`src/rtl/multiply_accumulate.sv`:
```
// multiply_accumulate
//
// Streaming fixed-point dot-product stage. It accepts ARGN signed operand
// pairs {weight, input}, one per handshake. Each product is scaled down by
// FRAC bits and summed into a RESW-bit wrapping accumulator. The sum is then
// presented as a single result beat, which the following saturate stage
// narrows to the datapath width.
//
// Ports
//   clk        in   1        clock
//   rst        in   1        synchronous reset, active-high
//   arg_valid  in   1        operand pair valid
//   arg_data   in   2*ARGW   {weight, input}, both signed
//   arg_ready  out  1        stage accepts a pair this cycle
//   res_valid  out  1        result valid
//   res_data   out  RESW     accumulated sum, signed
//   res_ready  in   1        downstream accepts result
//   dbg_state  out  1        current FSM state (0 = ACC, 1 = RES)
//
// Handshake: a beat moves on a rising clk edge where valid and ready are
// both high. A producer holds valid and data stable until that edge. Ready
// may depend on state only, and never depends on the opposite valid.

module multiply_accumulate #(
    parameter int ARGW = 16,
    parameter int ARGN = 4,
    parameter int RESW = 24,
    parameter int FRAC = 8
) (
    input  logic              clk,
    input  logic              rst,
    input  logic              arg_valid,
    input  logic [2*ARGW-1:0] arg_data,
    output logic              arg_ready,
    output logic              res_valid,
    output logic [RESW-1:0]   res_data,
    input  logic              res_ready,
    output logic              dbg_state
);

    localparam int CNTW = (ARGN > 1) ? $clog2(ARGN) : 1;
    localparam logic [CNTW-1:0] CNT_LAST = CNTW'(ARGN - 1);

    typedef enum logic {
        S_ACC = 1'b0,
        S_RES = 1'b1
    } state_e;

    state_e             state_q, state_d;
    logic [CNTW-1:0]    cnt_q, cnt_d;
    logic [RESW-1:0]    acc_q, acc_d;

    logic signed [ARGW-1:0]   weight;
    logic signed [ARGW-1:0]   operand;
    logic signed [2*ARGW-1:0] prod;
    logic signed [2*ARGW-1:0] prod_shr;
    logic [RESW-1:0]          prod_res;

    logic arg_xfer;
    logic res_xfer;

    assign weight  = $signed(arg_data[2*ARGW-1:ARGW]);
    assign operand = $signed(arg_data[ARGW-1:0]);

    // The full-width product is formed first. The arithmetic shift then
    // rounds toward -inf. The size cast sign-extends or truncates the result
    // to the accumulator width.
    assign prod     = weight * operand;
    assign prod_shr = prod >>> FRAC;
    assign prod_res = RESW'(prod_shr);

    // Both ready/valid outputs are also gated by rst. This keeps the stage
    // closed and silent in the same cycle that reset is asserted.
    assign arg_ready = (state_q == S_ACC) && !rst;
    assign res_valid = (state_q == S_RES) && !rst;
    assign res_data  = acc_q;
    assign dbg_state = state_q;

    assign arg_xfer = arg_valid && arg_ready;
    assign res_xfer = res_valid && res_ready;

    always_comb begin
        state_d = state_q;
        cnt_d   = cnt_q;
        acc_d   = acc_q;
        unique case (state_q)
            S_ACC: begin
                if (arg_xfer) begin
                    // The first pair of a group overwrites the previous sum.
                    // This means RES never needs to clear the accumulator.
                    acc_d = ((cnt_q == '0) ? '0 : acc_q) + prod_res;
                    if (cnt_q == CNT_LAST) begin
                        cnt_d   = '0;
                        state_d = S_RES;
                    end else begin
                        cnt_d = cnt_q + 1'b1;
                    end
                end
            end
            S_RES: begin
                if (res_xfer) begin
                    state_d = S_ACC;
                end
            end
            default: begin
                state_d = S_ACC;
            end
        endcase
    end

    always_ff @(posedge clk) begin
        if (rst) begin
            state_q <= S_ACC;
            cnt_q   <= '0;
            acc_q   <= '0;
        end else begin
            state_q <= state_d;
            cnt_q   <= cnt_d;
            acc_q   <= acc_d;
        end
    end

endmodule
```
`config.mk`:
```
export PLATFORM = ihp-sg13g2
export DESIGN_NAME = multiply_accumulate
export DESIGN_NICKNAME = d
export VERILOG_FILES = /design/src/rtl/multiply_accumulate.sv
export SDC_FILE = /design/constraint.sdc
export NUM_CORES = 1
export LEC_CHECK = 0
export BUFFER_PORTS_ARGS = -buffer_cell sg13g2_buf_2
export CELL_PAD_IN_SITES_DETAIL_PLACEMENT = 1
export CELL_PAD_IN_SITES_GLOBAL_PLACEMENT = 1
export CORE_ASPECT_RATIO = 0.9
export CORE_UTILIZATION = 54
export CTS_CLUSTER_DIAMETER = 50
export CTS_CLUSTER_SIZE = 4
export DETAILED_ROUTE_END_ITERATION = 8
export MAX_ROUTING_LAYER = Metal4
export PLACE_DENSITY_LB_ADDON = 0.1
export SETUP_SLACK_MARGIN = 0.4
export SLEW_MARGIN = 20
export SYNTH_ARGS = -nofsm -noshare
export SYNTH_HDL_FRONTEND = slang
export SYNTH_SLANG_ARGS = --single-unit
```
`constraint.sdc`:
```
create_clock -name clk -period 11.8 [get_ports clk]
set_clock_uncertainty 0.1 [all_clocks]
set_input_delay 0.59 -clock clk [delete_from_list [all_inputs] [get_ports clk]]
set_output_delay 0.59 -clock clk [all_outputs]
set_load 0.02 [all_outputs]
```
### Yosys cells after proc, flatten, opt, wreduce, memory -nomap -nowiden

Index checks and enable logic that the tools add are counted.

* flip-flop bits (word level): 27
* bits of input ports: 36
* output and inout port bits: 27
* logic and storage cells: 21

* add/sub/neg operators: 2
* multiply operators: 1
* eq/ne operators: 1
* muxes and demuxes: 6
* bitwise logic cells: 1
* reduce and logical (&&, ||, !) cells: 7

Operators by type and width (count)
* multiplier 16 x 16 -> 32 bit: 1
* adder 24 bit: 1
* two-way mux 24 bit: 1
* logical AND 1 bit: 4
* two-way mux 1 bit: 3
* adder 2 x 1 -> 2 bit (second input constant): 1
* equality test 2 bit (second input constant): 1
* zero test 2 bit: 1
* two-way mux 2 bit: 1
* case mux 1 bit (2 select lines): 1
* AND reduction 2 bit: 1
* zero test 1 bit: 1
* inverter 1 bit: 1

### Logic depth before layout (Yosys ltp)

Gate-level depths: netlist of run 1.

* word-level depth: 5
* depth in mapped cells: 44
* mapped depth without buffers: 35

### Worst setup path after synthesis of run 1

Ideal clock, no wire load.

* path type: input to register
* start: input arg_data[23]
* end: register acc_q[22] (netlist: res_data[22])
* library setup time: 0.120 ns
* data arrival time: 5.354 ns
* required time: 11.580 ns
* setup slack: 6.225 ns
* stages: 39
* path buffers: 4
* cells stage by stage: buf_8 buf_8 nand2_1 xor2_1 xnor2_1 o21ai_1 buf_1 a21o_1 buf_2 a221oi_1 nor4_2 mux2_1 or2_2 xor2_1 xnor2_1 xnor2_1 nand2_1 o21ai_1 (+3 left out) o21ai_1 a21oi_2 nand2b_2 xor2_1 o21ai_1 a221oi_1 a22oi_1 nor2b_2 o21ai_1 a21oi_2 o21ai_1 a21o_1 a21o_2 a221oi_1 inv_2 a21o_1 a221oi_1 nand3b_1

* cells in the longest elaborated chain, start to end: 2

Ends and longest elaborated chain
* start: declaration: RTL line 33 `input logic [2*ARGW-1:0] arg_data,`
* multiplier 16 x 16 -> 32 bit: RTL line 68 `assign prod = weight * operand;`
* adder 24 bit: RTL line 91 `acc_d = ((cnt_q == '0) ? '0 : acc_q) + prod_res;`
* end signal: assignment: RTL line 115 `acc_q <= '0;`
* end signal: assignment: RTL line 119 `acc_q <= acc_d;`
* end: declaration: RTL line 51 `logic [RESW-1:0] acc_q, acc_d;`

Every way passes these cells.
A chain may end at the register's enable or synchronous reset.

### Worst setup path in the final report of run 1

* start: input arg_data[17]
* end: register acc_q[22] (netlist: res_data[22])

The elaborated chain is that of the path after synthesis.

==> metrics.txt, run 1 <==
leading cell types by count after synthesis=nand2_1 (443), xnor2_1 (408), o21ai_1 (295); post-synthesis xor/xnor area fraction=26.5%; area share of the largest cell type after synthesis=19.6%; later-pin clock latency in the skew report=150 ps; f_max=143 MHz; most used cell, CP=xnor2_1; Critical Path End Type=flip-flop; R2R Path Start=res_data[1]$_SDFFE_PP0P_; post-detailed-placement cell area=28800 um2; crit path launch type=input pin; sequential area share after synthesis=4.38%; max-fanout violation count=0; Synth Cell Area=30200 um2; CTS sink count=27; CP max stage delay=310 ps; post-DR wirelength/cell=25.3 um; most common cell in the synthesized netlist=nand2_1; Routed Antenna Nets=0; Worst Path Arrival=6930 ps; unrepaired setup endpoints after global routing=false; via count=18000; share of cells above drive strength 1=3.65%; port bufs=62; R2R cell count=27; drt first pass iters=5; GR Overflow Total=0; antenna violations before repair=0; post-synthesis simple-gate area fraction=31.6%; DP Wirelength=60.8 mm; Tightest Pin Transition=501 ps; area growth from synthesis to layout=-4.00%; Initial Util=55.4%; hold buffer count at CTS=0; final setup fails=0; status=complete, no violations; Synth Area per Inst=10.7 um2; Root Driver=buf_8; area leader, netlist=xnor2_1; H-tree levels=2; DR DRC count=0; TritonCTS clock tree=done; Core Rows=58; FF+latch count, synth=27; synthesized instance count=2821; Setup TNS=0 ps; # nets final=2830; Metal2 wire length=40.1 mm; CTS resizes=0; multiplexer share of the synthesized area=1.74%; RR Endpoint=res_data[22]$_SDFFE_PP0P_; Placeable Area=54500 um2; Die H=259 um; max-cap check violation count=0; CP Max Fanout=8; Synth Warn #=1; gp weighted congestion=0.620; die width=284 um; # Post-CTS Setup Buffers=0; fin. max-slew vios=0; gr usage total=17.0%; Metal4 Wirelength=4.06 mm; Worst Setup SP=arg_data[17]; HP Start=res_data[5]$_SDFFE_PP0P_; Compound-Gate Fraction of Synth Area=23.4%; Yosys cell types=41; # Taps=0; Synth Flop Type=dfrbpq_1; post-layout min period=7000 ps; crit share post-route=59.3%; Critical-path top delay cell=xnor2_1; CTS Buf Count=5; Synth area leaders=xnor2_1 (20%), nand2_1 (11%), o21ai_1 (8.9%); Final Hold Vio Count=0; final WL=70.7 mm; HP Class=flip-flop to flip-flop; Worst EP required=11740 ps; Fillers=4509; Vias per Instance=6.44; Initial DRC Count=1181; first-pass GRT wire length=114 mm; die area=73700 um2; WL Metal3=26.6 mm; WS Path Type=input pin to flip-flop; largest net degree at the start of global routing=9; I/O Pins=63; main combinational cell family by area after synthesis=simple AND/OR/NAND/NOR gates; diodes inserted=0; vias in the first global route=17800; clk slew on worst S/H paths=30 ps; finished layout cell area=29000 um2; FF-to-FF setup slack=7580 ps; Max clock buf depth=2; relative slew slack=80.0%; critical path capture point=res_data[22]$_SDFFE_PP0P_
## critical path, delay by kind of cell
family | cells | cell delay [ps]
compound gates | 17 | 2700
xor+xnor | 9 | 1790
simple gates | 9 | 990
buf+inv | 5 | 840
## sequential cells by signal, indices dropped and copies added, names as in the netlist
register,flops
dbg_state,1
cnt_q,2
res_data,24
## logic make-up after synthesis
kind of cell,Yosys count
compound gates,697
xor+xnor,551
mux,29
flops,27
other cells,1
buf+inv,375
simple gates,1141
## worst min-delay path by stage
| stage | endpoint | depth (start not counted) | slack [ps] |
|---|---|---|---|
| floorplan | res_data[5]$_SDFFE_PP0P_ | 2 | 230 |
| global placement | res_data[5]$_SDFFE_PP0P_ | 2 | 190 |
| detailed placement | res_data[4]$_SDFFE_PP0P_ | 2 | 200 |
| CTS | res_data[4]$_SDFFE_PP0P_ | 2 | 210 |
| global route | res_data[5]$_SDFFE_PP0P_ | 2 | 230 |
| finish | res_data[5]$_SDFFE_PP0P_ | 2 | 210 |
## per-stage QoR
| step | hold slack, ps | worst slack (ps) | cells | utilization [%] |
|---|---|---|---|---|
| after floorplan | 231 | 6230 | 2847 | - |
| after global placement | 194 | 5130 | 2787 | 52.9 |
| after detailed placement | 201 | 4760 | 2787 | 52.9 |
| after CTS | 210 | 4910 | 2793 | 53.1 |
| after global routing | 231 | 4160 | 2793 | 53.1 |
| final | 208 | 4800 | 2793 | 53.1 |
## metal layers
layer   share of wire, %  track usage (%)
Metal5                 0                -
Metal3                38             16.6
Metal4               5.7            0.910
Metal2                57             33.7
## layout make-up
type                       count  area [um2]  share of cell area (%)
multi-input combinational   2418       25100                    86.7
timing repair buffer         212        1650                    5.70
sequential                    27        1320                    4.57
inverter                     103         562                    1.94
tie                           27         196                   0.676
clock buffer                   5         118                   0.407
clock inverter                 1        5.44                  0.0188
## layout by cell type, fill, tap and decap left out, types with 55 or more instances in the layout
cell type,n
o21ai_1,295
and2_1,79
buf_2,62
xor2_1,143
xnor2_1,408
nor2_1,203
inv_1,103
buf_1,150
a22oi_1,71
a21o_1,78
a21oi_1,195
or2_1,77
nand2b_1,55
nand3_1,76
nand2_1,443
Power of run 1 is not shown: default switching activity piles up to over one toggle a cycle in this logic, so the estimate is an artifact.
==> inputs of run 2 (changes only) <==
--- a/config.mk
+++ b/config.mk
@@ -9,7 +9,7 @@
 export CELL_PAD_IN_SITES_DETAIL_PLACEMENT = 1
 export CELL_PAD_IN_SITES_GLOBAL_PLACEMENT = 1
 export CORE_ASPECT_RATIO = 0.9
-export CORE_UTILIZATION = 54
+export CORE_UTILIZATION = 50
 export CTS_CLUSTER_DIAMETER = 50
 export CTS_CLUSTER_SIZE = 4
 export DETAILED_ROUTE_END_ITERATION = 8
==> constraint.sdc (replaced) <==
create_clock -name clk -period 6.7 [get_ports clk]
set_clock_uncertainty 0.1 [all_clocks]
set_input_delay 0.335 -clock clk [delete_from_list [all_inputs] [get_ports clk]]
set_output_delay 0.335 -clock clk [all_outputs]
set_load 0.02 [all_outputs]
==> run 2 against run 1 <==
Worst hold slack lost 1.6 ps. Worst setup slack lost 4200 ps. Highest routed layer unchanged. Flip-flop and latch count is the same. Critical path depth grew 1. Die area grew 6.9%. Largest cell class unchanged. Critical endpoint unchanged. Critical path type unchanged. Routed wire length grew 8.1%. Via count grew 5.6%. Final cell count grew 7.2%. Register-to-register slack lost 4900 ps.
==> metrics.txt, run 2 (synthesis results as in run 1) <==
Tightest Pin Transition=375 ps; CP Max Fanout=8; final WL=76.4 mm; gp weighted congestion=0.598; Worst EP required=6630 ps; Hold Path Sink=res_data[4]$_SDFFE_PP0P_; CTS sink count=27; max-fanout violation count=0; first-pass GRT wire length=117 mm; RR Endpoint=res_data[22]$_SDFFE_PP0P_; DR DRC count=0; drt first pass iters=7; WHS Path Cells=2; Metal4 Wirelength=3.75 mm; Critical Path End Type=flip-flop; later-pin clock latency in the skew report=150 ps; DP Wirelength=62.9 mm; most common cell after layout, fill and taps aside=nand2_1; Initial Util=50.7%; TritonCTS clock tree=done; HP Start=res_data[4]$_SDFFE_PP0P_; relative slew slack=85.0%; Setup TNS=0 ps; hold buffer count at CTS=0; Max clock buf depth=2; CTS Buf Count=5; largest net degree at the start of global routing=9; crit share post-route=90.7%; number of flip-flops in the largest register=24; die area=78800 um2; most frequent cells in the layout=nand2_1 (439), xnor2_1 (408), o21ai_1 (295); FF-to-FF setup slack=2650 ps; WS Path Type=input pin to flip-flop; area growth from synthesis to layout=2.05%; I/O Pins=63; GR Overflow Total=0; Root Driver=buf_8; Critical-path top delay cell=xnor2_1; fin. max-slew vios=0; # Taps=0; # nets final=3032; Worst Path Arrival=6000 ps; H-tree levels=2; antenna violations before repair=0; WL Metal3=29.0 mm; most used cell, CP=o21ai_1; via count=19000; max-cap check violation count=0; crit path launch type=input pin; HP Class=flip-flop to flip-flop; R2R cell count=29; diodes inserted=0; port bufs=62; final setup fails=0; post-layout min period=6070 ps; f_max=165 MHz; clk slew on worst S/H paths=30 ps; Routed Antenna Nets=0; status=complete, no violations; Vias per Instance=6.34; Die H=268 um; R2R Path Start=res_data[1]$_SDFFE_PP0P_; Metal2 wire length=43.7 mm; Initial DRC Count=1045; post-DR wirelength/cell=25.5 um; gr usage total=16.4%; Core Rows=61; die width=294 um; vias in the first global route=18100; Placeable Area=59500 um2; share of cells above drive strength 1=6.98%; Final Hold Vio Count=0; unrepaired setup endpoints after global routing=true; CP max stage delay=290 ps
## run 2: cell count changes in the layout (fill, tap and decap cells not counted), sizes merged
cell	previous run	this run
buf	217	419
## run 2: how the worst max path moves through the flow
stage,from,end,slack [ps],cells past startpoint
after floorplan,arg_data[23],res_data[22]$_SDFFE_PP0P_,1380,39
after global placement,arg_data[1],res_data[22]$_SDFFE_PP0P_,510,39
after detailed placement,arg_data[1],res_data[22]$_SDFFE_PP0P_,180,39
after CTS,arg_data[3],res_data[22]$_SDFFE_PP0P_,410,37
after global routing,arg_data[6],res_data[22]$_SDFFE_PP0P_,180,41
final,arg_data[5],res_data[22]$_SDFFE_PP0P_,630,41
## run 2: stage by stage
stage	setup WS, ps	std cells	instance area, um2	utilization [%]	hold WS (ps)
6_report	626	2995	30800	51.7	206
5_1_grt	179	2995	30800	51.7	230
4_1_cts	407	2815	29200	49.0	213
3_5_place_dp	181	2800	29000	48.6	203
3_3_place_gp	507	2800	29000	48.6	196
2_1_floorplan	1380	2847	30400	-	231
## run 2: area by class of cell
| class | count | area [um2] |
|---|---|---|
| clock inverter | 1 | 5.44 |
| multi-input combinational | 2418 | 25300 |
| inverter | 103 | 562 |
| sequential | 27 | 1320 |
| timing repair buffer | 414 | 3340 |
| clock buffer | 5 | 118 |
| fill | 4905 | 28800 |
| tie | 27 | 196 |
## run 2: layer usage
| metal | part of all wire, % | GRT usage [%] |
|---|---|---|
| Metal3 | 38 | 16.6 |
| Metal2 | 57 | 32.0 |
| Metal5 | 0 | - |
| Metal4 | 4.9 | 0.471 |
## run 2: timing repair
item,4_1_cts,5_1_grt
setup buffers,9,180
setup endpoints to repair,2,5
resized for setup,1,64
pin swaps,3,106
## run 2: worst max-delay path: cells and delay by family
kind / cells / cell delay, ps
xor gates and xnor gates: 8 / 1550
AOI/OAI and AO/OA: 17 / 2190
buffers and inverters: 8 / 960
and+or+nand+nor: 8 / 970
Power of run 2 is left out for the same reason.
